==> config.mk <==
export PLATFORM = ihp-sg13g2
export DESIGN_NAME = mem_arbiter_flat
export DESIGN_NICKNAME = d
export VERILOG_FILES = /design/src/rtl/mem_arbiter_if.sv /design/src/rtl/mem_arbiter.sv /design/src/flat_wrapper.sv
export SDC_FILE = /design/constraint.sdc
export NUM_CORES = 1
export LEC_CHECK = 0
export ABC_AREA = 1
export BUFFER_PORTS_ARGS = -buffer_cell sg13g2_buf_4
export CAP_MARGIN = 20
export CORE_MARGIN = 17
export CORE_UTILIZATION = 26
export DETAILED_ROUTE_END_ITERATION = 12
export PLACE_DENSITY = 0.82
export SKIP_LAST_GASP = 1
export SYNTH_ARGS = -nofsm -noshare
export SYNTH_HDL_FRONTEND = slang
export SYNTH_SLANG_ARGS = --single-unit
==> constraint.sdc <==
create_clock -name clk -period 1 [get_ports clk]
set_input_delay 0.25 -clock clk [delete_from_list [all_inputs] [get_ports clk]]
set_output_delay 0.25 -clock clk [all_outputs]
set_load 0.02 [all_outputs]
==> src/rtl/mem_arbiter_if.sv <==
// rtl/mem_arbiter_if.sv - core-side fetch and load/store ports of the unified memory arbiter
interface mem_arbiter_if #(
    parameter int AW = 32,
    parameter int DW = 32
);
    logic          i_req;
    logic [AW-1:0] i_addr;
    logic          i_gnt;
    logic          i_rvalid;
    logic [DW-1:0] i_rdata;
    logic          d_req;
    logic          d_we;
    logic [AW-1:0] d_addr;
    logic [DW-1:0] d_wdata;
    logic          d_gnt;
    logic          d_rvalid;
    logic [DW-1:0] d_rdata;

    modport master (
        output i_req, i_addr, d_req, d_we, d_addr, d_wdata,
        input  i_gnt, i_rvalid, i_rdata, d_gnt, d_rvalid, d_rdata
    );

    modport slave (
        input  i_req, i_addr, d_req, d_we, d_addr, d_wdata,
        output i_gnt, i_rvalid, i_rdata, d_gnt, d_rvalid, d_rdata
    );
endinterface

==> src/rtl/mem_arbiter.sv <==
// rtl/mem_arbiter.sv - single-port memory arbiter, data priority with bounded fetch starvation
module mem_arbiter #(
    parameter int AW         = 32,
    parameter int DW         = 32,
    parameter int MEM_LAT    = 1,
    parameter int MAX_STREAK = 3
) (
    input  logic          clk,
    input  logic          reset,
    mem_arbiter_if.slave  core,
    output logic          mem_en,
    output logic          mem_we,
    output logic [AW-1:0] mem_addr,
    output logic [DW-1:0] mem_wdata,
    input  logic [DW-1:0] mem_rdata
);
    localparam logic [1:0] TAG_NONE   = 2'd0;
    localparam logic [1:0] TAG_I      = 2'd1;
    localparam logic [1:0] TAG_D      = 2'd2;
    localparam logic [3:0] STREAK_MAX = 4'(MAX_STREAK);

    logic       grant_i;
    logic       grant_d;
    logic [3:0] streak_q;
    logic [3:0] streak_d;
    logic [1:0] tag_d;
    logic [1:0] tag_q [MEM_LAT];

    // Fetch wins only when alone or when data has used up its streak allowance.
    always_comb begin
        grant_i = 1'b0;
        grant_d = 1'b0;
        if (!reset) begin
            if (core.i_req && (!core.d_req || streak_q >= STREAK_MAX)) begin
                grant_i = 1'b1;
            end else if (core.d_req) begin
                grant_d = 1'b1;
            end
        end
    end

    assign core.i_gnt = grant_i;
    assign core.d_gnt = grant_d;
    assign mem_en     = grant_i | grant_d;
    assign mem_we     = grant_d & core.d_we;

    always_comb begin
        mem_addr  = '0;
        mem_wdata = '0;
        if (grant_i) begin
            mem_addr = core.i_addr;
        end else if (grant_d) begin
            mem_addr  = core.d_addr;
            mem_wdata = core.d_wdata;
        end
    end

    always_comb begin
        streak_d = streak_q;
        if (!core.i_req || grant_i) begin
            streak_d = '0;
        end else if (grant_d && streak_q < STREAK_MAX) begin
            streak_d = streak_q + 4'd1;
        end
    end

    always_comb begin
        tag_d = TAG_NONE;
        if (grant_i) begin
            tag_d = TAG_I;
        end else if (grant_d && !core.d_we) begin
            tag_d = TAG_D;
        end
    end

    always_ff @(posedge clk) begin
        if (reset) begin
            streak_q <= '0;
            for (int k = 0; k < MEM_LAT; k++) begin
                tag_q[k] <= TAG_NONE;
            end
        end else begin
            streak_q <= streak_d;
            tag_q[0] <= tag_d;
            for (int k = 1; k < MEM_LAT; k++) begin
                tag_q[k] <= tag_q[k-1];
            end
        end
    end

    // A response landing while reset is held belongs to a discarded read.
    assign core.i_rvalid = !reset && (tag_q[MEM_LAT-1] == TAG_I);
    assign core.d_rvalid = !reset && (tag_q[MEM_LAT-1] == TAG_D);
    assign core.i_rdata  = mem_rdata;
    assign core.d_rdata  = mem_rdata;
endmodule

==> src/flat_wrapper.sv <==
// flat-port wrapper written by rule: the top's interface ports become plain ports
module mem_arbiter_flat 
#(
    parameter int AW         = 32,
    parameter int DW         = 32,
    parameter int MEM_LAT    = 1,
    parameter int MAX_STREAK = 3
)
  (clk, reset, mem_en, mem_we, mem_addr, mem_wdata, mem_rdata, core_i_req, core_i_addr, core_d_req, core_d_we, core_d_addr, core_d_wdata, core_i_gnt, core_i_rvalid, core_i_rdata, core_d_gnt, core_d_rvalid, core_d_rdata);
  mem_arbiter_if #(.AW(AW), .DW(DW)) core_i ();
  input  logic clk;
  input  logic reset;
  output logic mem_en;
  output logic mem_we;
  output logic [AW-1:0] mem_addr;
  output logic [DW-1:0] mem_wdata;
  input  logic [DW-1:0] mem_rdata;
  input wire logic [$bits(core_i.i_req)-1:0] core_i_req;
  input wire logic [$bits(core_i.i_addr)-1:0] core_i_addr;
  input wire logic [$bits(core_i.d_req)-1:0] core_d_req;
  input wire logic [$bits(core_i.d_we)-1:0] core_d_we;
  input wire logic [$bits(core_i.d_addr)-1:0] core_d_addr;
  input wire logic [$bits(core_i.d_wdata)-1:0] core_d_wdata;
  output wire logic [$bits(core_i.i_gnt)-1:0] core_i_gnt;
  output wire logic [$bits(core_i.i_rvalid)-1:0] core_i_rvalid;
  output wire logic [$bits(core_i.i_rdata)-1:0] core_i_rdata;
  output wire logic [$bits(core_i.d_gnt)-1:0] core_d_gnt;
  output wire logic [$bits(core_i.d_rvalid)-1:0] core_d_rvalid;
  output wire logic [$bits(core_i.d_rdata)-1:0] core_d_rdata;
  assign core_i.i_req = core_i_req;
  assign core_i.i_addr = core_i_addr;
  assign core_i.d_req = core_d_req;
  assign core_i.d_we = core_d_we;
  assign core_i.d_addr = core_d_addr;
  assign core_i.d_wdata = core_d_wdata;
  assign core_i_gnt = core_i.i_gnt;
  assign core_i_rvalid = core_i.i_rvalid;
  assign core_i_rdata = core_i.i_rdata;
  assign core_d_gnt = core_i.d_gnt;
  assign core_d_rvalid = core_i.d_rvalid;
  assign core_d_rdata = core_i.d_rdata;
  mem_arbiter #(.AW(AW), .DW(DW), .MEM_LAT(MEM_LAT), .MAX_STREAK(MAX_STREAK)) u_core (.clk(clk), .reset(reset), .core(core_i), .mem_en(mem_en), .mem_we(mem_we), .mem_addr(mem_addr), .mem_wdata(mem_wdata), .mem_rdata(mem_rdata));
endmodule
Word-level counts from Yosys, hierarchy flattened
Memories as Yosys holds them, arrays and structs flattened.
Cells that the tools add are included.
- reduce and logical (&&, ||, !) cells: 13
- $lt $le $gt $ge: 2
- bitwise logic cells: 2
- multiplexer cells: 16
- equal/unequal tests: 2
- add/sub/neg operators: 1
- operators with widths (kind ; number):
    two-way mux 32 bit ; 4
    two-way mux 1 bit ; 9
    two-way mux 2 bit ; 3
    logical AND 1 bit ; 5
    adder 4 x 1 -> 4 bit, second input constant ; 1
    >= comparator 4 x 2 -> 1 bit, second input constant ; 1
    zero test 1 bit ; 4
    less-than comparator 4 x 2 -> 1 bit, second input constant ; 1
    OR reduction 2 bit ; 2
    == test 2 x 1 -> 1 bit, second input constant ; 1
    == test 2 bit, second input constant ; 1
    logical OR 1 bit ; 2
    bitwise AND 1 bit ; 1
    OR 1 bit ; 1
- bits in registers: 4
- word-level logic and storage cells: 38
- memories: 1
- bits in writable memories: 2
- output and inout port bits: 134
- input port bits: 133
- memory list (name ; depth ; bits a word ; read ports ; clocked after memory_dff ; write ports ; line ; RTL):
    u_core.tag_q ; 1 ; 2 ; 1 ; 0 ; 1 ; mem_arbiter.sv:27 ; logic [1:0] tag_q [MEM_LAT];

Logic depth before layout (Yosys ltp)
Gate-level depths: netlist of the first run.
- depth after elaboration: 9
- gate-level depth with buffers: 7
- depth with buffers taken out: 6

Worst setup path before layout of the first run
OpenSTA, ideal clock, no wires.
- kind: input to output
- start point: input port core_i_req
- end point: output port mem_addr[22]
- data required time: 0.750 ns
- path buffers: 1
- path slack: -0.052 ns
- stages: 6
- arrival: 0.802 ns
- cell sequence: nor2b_1 nand2_1 inv_2 buf_2 nand2_1 nand2_1
- elaborated cells between the ends (all ways): 7
- classes of those cells: mux: 6; reduce/logical: 1
- RTL lines (element ; line ; RTL):
    start: declaration ; flat_wrapper.sv:18 ; input wire logic [$bits(core_i.i_req)-1:0] core_i_req;
    logical AND 1 bit ; mem_arbiter.sv:34 ; if (core.i_req && (!core.d_req || streak_q >= STREAK_MAX)) begin
    two-way mux 1 bit ; mem_arbiter.sv:34 ;
    two-way mux 1 bit ; mem_arbiter.sv:33 ; if (!reset) begin
    named net core_i_gnt ; flat_wrapper.sv:24 ; output wire logic [$bits(core_i.i_gnt)-1:0] core_i_gnt;
    two-way mux 32 bit ; mem_arbiter.sv:50 ; if (grant_i) begin
    end: declaration ; flat_wrapper.sv:15 ; output logic [AW-1:0] mem_addr;
The timed path passes the listed nets, and every way through them passes these cells.

Worst setup path after layout of the first run
- start point: register u_core.streak_q[3]
- end point: output port mem_we
- word-level cells in the longest chain between the ends: 6
- RTL lines (element ; line ; RTL):
    start: declaration ; mem_arbiter.sv:24 ; logic [3:0] streak_q;
    start signal: assignment ; mem_arbiter.sv:83 ; streak_q <= streak_d;
    >= comparator 4 x 2 -> 1 bit ; mem_arbiter.sv:34 ;
    logical OR 1 bit ; mem_arbiter.sv:34 ;
    logical AND 1 bit ; mem_arbiter.sv:34 ;
    two-way mux 1 bit ; mem_arbiter.sv:34 ;
    two-way mux 1 bit ; mem_arbiter.sv:33 ;
    bitwise AND 1 bit ; mem_arbiter.sv:45 ; assign mem_we = grant_d & core.d_we;
    end: declaration ; flat_wrapper.sv:14 ; output logic mem_we;
Every way passes these cells.

==> run metrics, run 1 <==
outcome finished, violations left; failing checks setup timing; post-synth cell types 18; wire length of the first global-routing pass 14.6 mm; top_reg_cell synth dfrbpq_1; core area 8400 um^2; Compound-Gate Fraction of Synth Area 0%; WP data required 0.75 ns; simple-gate share of the synthesized area 57.0%; nature of the critical path endpoint output pin; Area growth, synth to finish 146%; antenna violations before repair 0; Yosys Warn Count 1; Skew-Pair Late Insertion Delay 0.16 ns; Final period util 133%; R2R setup slack 0.02 ns; antenna cell count 0; Max H-tree Level 1; Clock Sinks 6; largest area contributor in the netlist buf_1; count of endpoints failing setup in the final report 68; Leak 266 nW; CTS tree done; Yosys top cell area share 21.9%; grt total ovfl 0; synth cell count leaders buf_1 (68), nand2_1 (68), nand3_1 (33); TritonCTS Buffers 3; max-slew violations 0; die width 127 um; hold_buf cts 0; Critical path origin u_core.streak_q[3]; wire length per cell 27.9 um; I/O Pins 267; main combinational cell family by area after synthesis simple AND/OR/NAND/NOR gates; Via Count 1815; GR Util All Layers 8.31%; hpwl dp 8.71 mm; GPL Wtd Cong 0.564; clock slew at reported path FFs 0.03 ns; Power Dens Cells 244 nW/um^2; Die ar. 16200 um^2; RSZ-0062 raised after global routing true; worst r2r dst u_core.tag_q[0][1]; max-fanout violation count 0; nets 516; layout cell share with drive strength beyond 1 75.9%; Routed Antenna Nets 0; top cells by area, synth buf_1 (22%), nand2_1 (22%), nor2b_2 (15%); Max IR drop VDD 2380 uV; worst path arrival time 1.08 ns; Syn Inst Count 236; Initial DRT Pass Iterations 4; final WL 10.6 mm; tap cell count 0; launch point of the worst reg-to-reg path u_core.streak_q[3]; MaxCap Viol Count 0; Max Buffers Root-to-Sink 2; post-DR vias/cell 4.76; initial DRC count 119; Rel. slew slack 95.3%; CP startpoint kind flop; register area share after synthesis 13.0%; Worst Hold Class in -> reg; CTS root buf buf_4; critical path capture point mem_we; Port Buffer Count 170; post-layout worst setup margin -0.326 ns; Synth Cell Area 2260 um^2; Setup Crit Path Kind reg -> out; post-synthesis xor/xnor area fraction 0%; Max Freq 754 MHz; setup TNS -19.53 ns; Synth Area per Inst 9.56 um^2; Post-Place Setup Slack -0.294 ns; Worst Path Max Fanout 6; Worst R2R Path Depth 8; chip height 127 um; Slew @ Worst Pin 0.118 ns; Yosys reg bits 6; vias in the first global route 1848; row count 24; mux contribution to synthesized area 0%; Hold Vio Cnt, Final 0; initial core utilization 26.9%; largest net degree at the start of global routing 9; Post-route DRC 0; fin crit period 1.33 ns; Worst Skew 0.00408 ns
## cells by family after synthesis
group | Yosys count
buf+inv | 83
flops | 6
other cells | 2
simple gates | 145
## placed cells by master (no fill, tap or decap)
cell type,instances
buf_4,128
buf_8,61
nand2_2,49
nand3_1,33
nor2b_2,33
nand2_1,20
buf_1,14
buf_2,10
dfrbpq_1,6
tiehi,6
buf_16,4
inv_1,3
nor2_1,3
nor2_2,2
inv_4,2
nor2b_1,2
nor3_1,2
tielo,2
nand2b_1,1
## layer usage
layer,track usage [%],wire [um],vias to the layer above
Metal1,-,-,950
Metal2,24.5,6890,835
Metal3,10.3,3570,30
Metal4,0.207,184,0
Metal5,0,0,-
## what timing repair did
| item | in CTS | in global routing |
|---|---|---|
| setup endpoints to repair | 68 | 68 |
| pin swaps | 10 | 1 |
| gates resized for setup | 87 | 9 |
| gates cloned | 0 | 0 |
| setup buffers | 10 | 2 |
## worst max-delay path, cell delays in order (launching register included)
cell      delay [ns]
dfrbpq_1        0.18
nor2_2          0.06
nand3_1         0.12
nand2_2         0.10
nand2_2         0.09
buf_8           0.11
buf_1           0.08
nor2b_1         0.06
buf_4           0.11
## final cells by class
cell class / count / area [um^2]
repair buffers: 214 / 3630
clock buffers: 3 / 43.5
multi-input cells: 145 / 1490
tie cells: 8 / 58.1
flip-flops and latches: 6 / 294
fillers: 412 / 2860
inverters: 5 / 38.1
## sequential cells by signal, indices dropped and copies added, names as in the netlist
| signal | flops |
|---|---|
| u_core.tag_q | 2 |
| u_core.streak_q | 4 |
## power breakdown
part           total (mW)  switching [mW]  internal (mW)
clock               0.167          0.0579          0.109
sequential          0.333         0.00262          0.331
combinational       0.852           0.298          0.553
total                1.35           0.359          0.993
## worst min-delay path by stage
stage	from	to	slack, ns	cells past startpoint
detailed placement	u_core.streak_q[0]	u_core.streak_q[0]	0.33	2
floorplan	u_core.streak_q[0]	u_core.streak_q[0]	0.24	1
global placement	u_core.streak_q[0]	u_core.streak_q[0]	0.31	2
CTS	core_d_we	u_core.tag_q[0][1]	0.22	2
global route	core_d_we	u_core.tag_q[0][1]	0.22	2
finish	core_d_we	u_core.tag_q[0][1]	0.22	2
## per-stage QoR
stage	hold WS [ns]	utilization [%]	total power, mW	area [um^2]	std cells
2_1_floorplan	0.245	-	0.731	2450	242
3_3_place_gp	0.310	56.0	1.02	4710	367
3_5_place_dp	0.333	56.0	1.03	4710	367
4_1_cts	0.221	64.9	1.33	5450	379
5_1_grt	0.218	66.0	1.40	5550	381
6_report	0.220	66.0	1.35	5550	381
Note: power is estimated with default switching activity, not from simulation.
==> run 2, diff against run 1 <==
--- a/config.mk
+++ b/config.mk
@@ -6,6 +6,7 @@
 export NUM_CORES = 1
 export LEC_CHECK = 0
 export ABC_AREA = 1
+export ABC_CLOCK_PERIOD_IN_PS = 1000
 export BUFFER_PORTS_ARGS = -buffer_cell sg13g2_buf_4
 export CAP_MARGIN = 20
 export CORE_MARGIN = 17
==> constraint.sdc (replaced) <==
create_clock -name clk -period 1 [get_ports clk]
set_input_delay 0.3 -clock clk [delete_from_list [all_inputs] [get_ports clk]]
set_output_delay 0.3 -clock clk [all_outputs]
set_load 0.02 [all_outputs]
==> run 2 against run 1 <==
The run still ends with setup timing unresolved. Clock power increased by 6%. Critical path depth unchanged. Core utilization increased by 5.4 points. Sequential share of layout area decreased by 0.37 points. Clock-buffer cell count unchanged. First-iteration DRC count increased by 7.6%. Setup slack got worse by 0.14 ns. Die area unchanged. Fmax decreased by 9.7%. Clock skew decreased by 0.0037 ns. Via count increased by 8.0%. Critical path type unchanged. Largest cell class unchanged.
==> run metrics, run 2 (synthesis gave the netlist of run 1 again) <==
post-layout worst setup margin -0.469 ns (-0.143 ns); chip height 127 um (unchanged); clock slew at reported path FFs 0.03 ns (about the same); Setup Crit Path Kind reg -> out; length of routed wiring on Metal2 7.67 mm (+11%); commonest cells after routing, fill and taps aside buf_4 (115), buf_8 (80), nand2_2 (39); final WL 11.9 mm (+12%); max FFs per register 4 (unchanged); tap cell count 0 (unchanged); Area growth, synth to finish 166%; wire length per cell 30.4 um (+8.9%); final instance area 6000 um^2 (+8.2%); Post-route DRC 0 (unchanged); cell area after placement 4740 um^2 (+0.65%); Reg with most FFs u_core.streak_q; RSZ-0062 raised after global routing true; Port Buffer Count 170 (unchanged); Hold Vio Cnt, Final 0 (unchanged); Final period util 147% (+14 points); nature of the critical path endpoint output pin; Max IR drop VDD 2680 uV (+13%); WL Metal3 3.88 mm (+8.6%); Slew @ Worst Pin 0.158 ns (+0.0394 ns); TritonCTS Buffers 3 (unchanged); max-slew violations 0 (unchanged); row count 24 (unchanged); Routed Antenna Nets 0 (unchanged); Multi-input gate area 1460 um^2 (-1.7%); failing checks setup timing; largest registers u_core.streak_q x4, u_core.tag_q x2; vias in the first global route 1825 (-1.2%); Via Count 1961 (+8.0%); CP startpoint kind flop; hpwl dp 9.02 mm (+3.5%); Leak 254 nW (-4.6%); Hold Path Depth 2 (unchanged); count of endpoints failing setup in the final report 69 (+1.5%); wire length of the first global-routing pass 14.6 mm (+0.10%); initial core utilization 26.9% (unchanged); initial DRC count 128 (+7.6%); die width 127 um (unchanged); most common cell after layout, fill and taps aside buf_4; hold_buf cts 0 (unchanged); antenna cell count 0 (unchanged); Metal4 routed wirelength 349 um (+90%); Rel. slew slack 93.7% (-1.6 points); Max Buffers Root-to-Sink 2 (unchanged); worst path arrival time 1.17 ns (+0.09 ns); Clock Sinks 6 (unchanged); MaxCap Viol Count 0 (unchanged); layout cell share with drive strength beyond 1 72.9% (-3.0 points); max-fanout violation count 0 (unchanged); Worst Hold Class in -> reg; GPL Wtd Cong 0.561 (-0.60%); Worst R2R Path Depth 6 (-2); Worst Skew 0.000410 ns (-0.00367 ns); antenna violations before repair 0 (unchanged); Worst Path Max Fanout 8 (+2); fill count 382 (-7.3%); WP data required 0.70 ns (-0.05 ns); outcome finished, violations left; setup TNS -29.58 ns (-10.05 ns); fin crit period 1.47 ns (+0.143 ns); GR Util All Layers 8.38% (+0.077 points); Max Freq 681 MHz (-9.7%); I/O Pins 267 (unchanged); Initial DRT Pass Iterations 4 (unchanged); nets 526 (+1.9%); total power 1.49 mW (+9.9%); post-DR vias/cell 5.02 (+5.3%); FF+latch area 296 um^2 (+0.62%); core area 8400 um^2 (unchanged); largest net degree at the start of global routing 9 (unchanged); Die ar. 16200 um^2 (unchanged); CTS root buf buf_4; Max H-tree Level 1 (unchanged); CTS tree done; Power Dens Cells 247 nW/um^2 (+1.5%); grt total ovfl 0 (unchanged); Skew-Pair Late Insertion Delay 0.16 ns (about the same)
-- run 2: changes by cell type in the layout (fill, tap and decap cells not counted), moves of 5 or more --
cell and delta:
buf_1 +6, buf_16 +5, buf_8 +19, buf_4 -13, nand2_2 -10, nand2_1 +10, buf_2 -7
-- run 2: per-layer routing --
| metal | global-route usage, % | part of all wire, % |
|---|---|---|
| Metal5 | 0 | 0 |
| Metal4 | 0.178 | 2.9 |
| Metal3 | 10.1 | 33 |
| Metal2 | 25.2 | 64 |
-- run 2: worst max-delay path, cell delays in order, from the launching register on --
cell,delay [ns]
dfrbpq_1,0.19
nor2_2,0.08
nand3_1,0.17
nand2_2,0.10
nand2_2,0.11
buf_8,0.12
buf_16,0.08
nor2b_2,0.07
buf_8,0.09
-- run 2: final timing paths --
kind | from | endpoint | slack [ns]
max reg2reg | u_core.streak_q[2] | u_core.streak_q[1] | 0.01
min reg2reg | u_core.streak_q[0] | u_core.streak_q[0] | 0.37
max | u_core.streak_q[2] | mem_wdata[13] | -0.47
min | core_d_we | u_core.tag_q[0][1] | 0.26
-- run 2: per-stage QoR --
stage / utilization [%] / setup WS (ns) / hold slack (ns) / cells
4_1_cts: 64.8 / -0.361 / 0.265 / 388
5_1_grt: 71.4 / -0.571 / 0.265 / 391
3_3_place_gp: 56.4 / -0.367 / 0.311 / 377
3_5_place_dp: 56.4 / -0.394 / 0.325 / 377
6_report: 71.4 / -0.469 / 0.265 / 391
2_1_floorplan: - / -0.124 / 0.245 / 242
-- run 2: repair_timing --
item                       in CTS  in global routing
setup buffers                   8                  5
gates cloned                    0                  0
pin swaps                       4                 12
setup endpoints to repair      69                 70
resized for setup              73                 58
-- run 2: area by class of cell --
cell class,instances,share of cell area [%]
timing repair buffer,224,68.2
inverter,5,0.876
clock buffer,3,0.725
tie,8,0.967
sequential,6,4.93
multi-input combinational,145,24.3
-- run 2: report_power, final --
part,internal (mW),switching [mW]
Sequential,0.331,0.00350
Clock,0.109,0.0673
Combinational,0.649,0.325
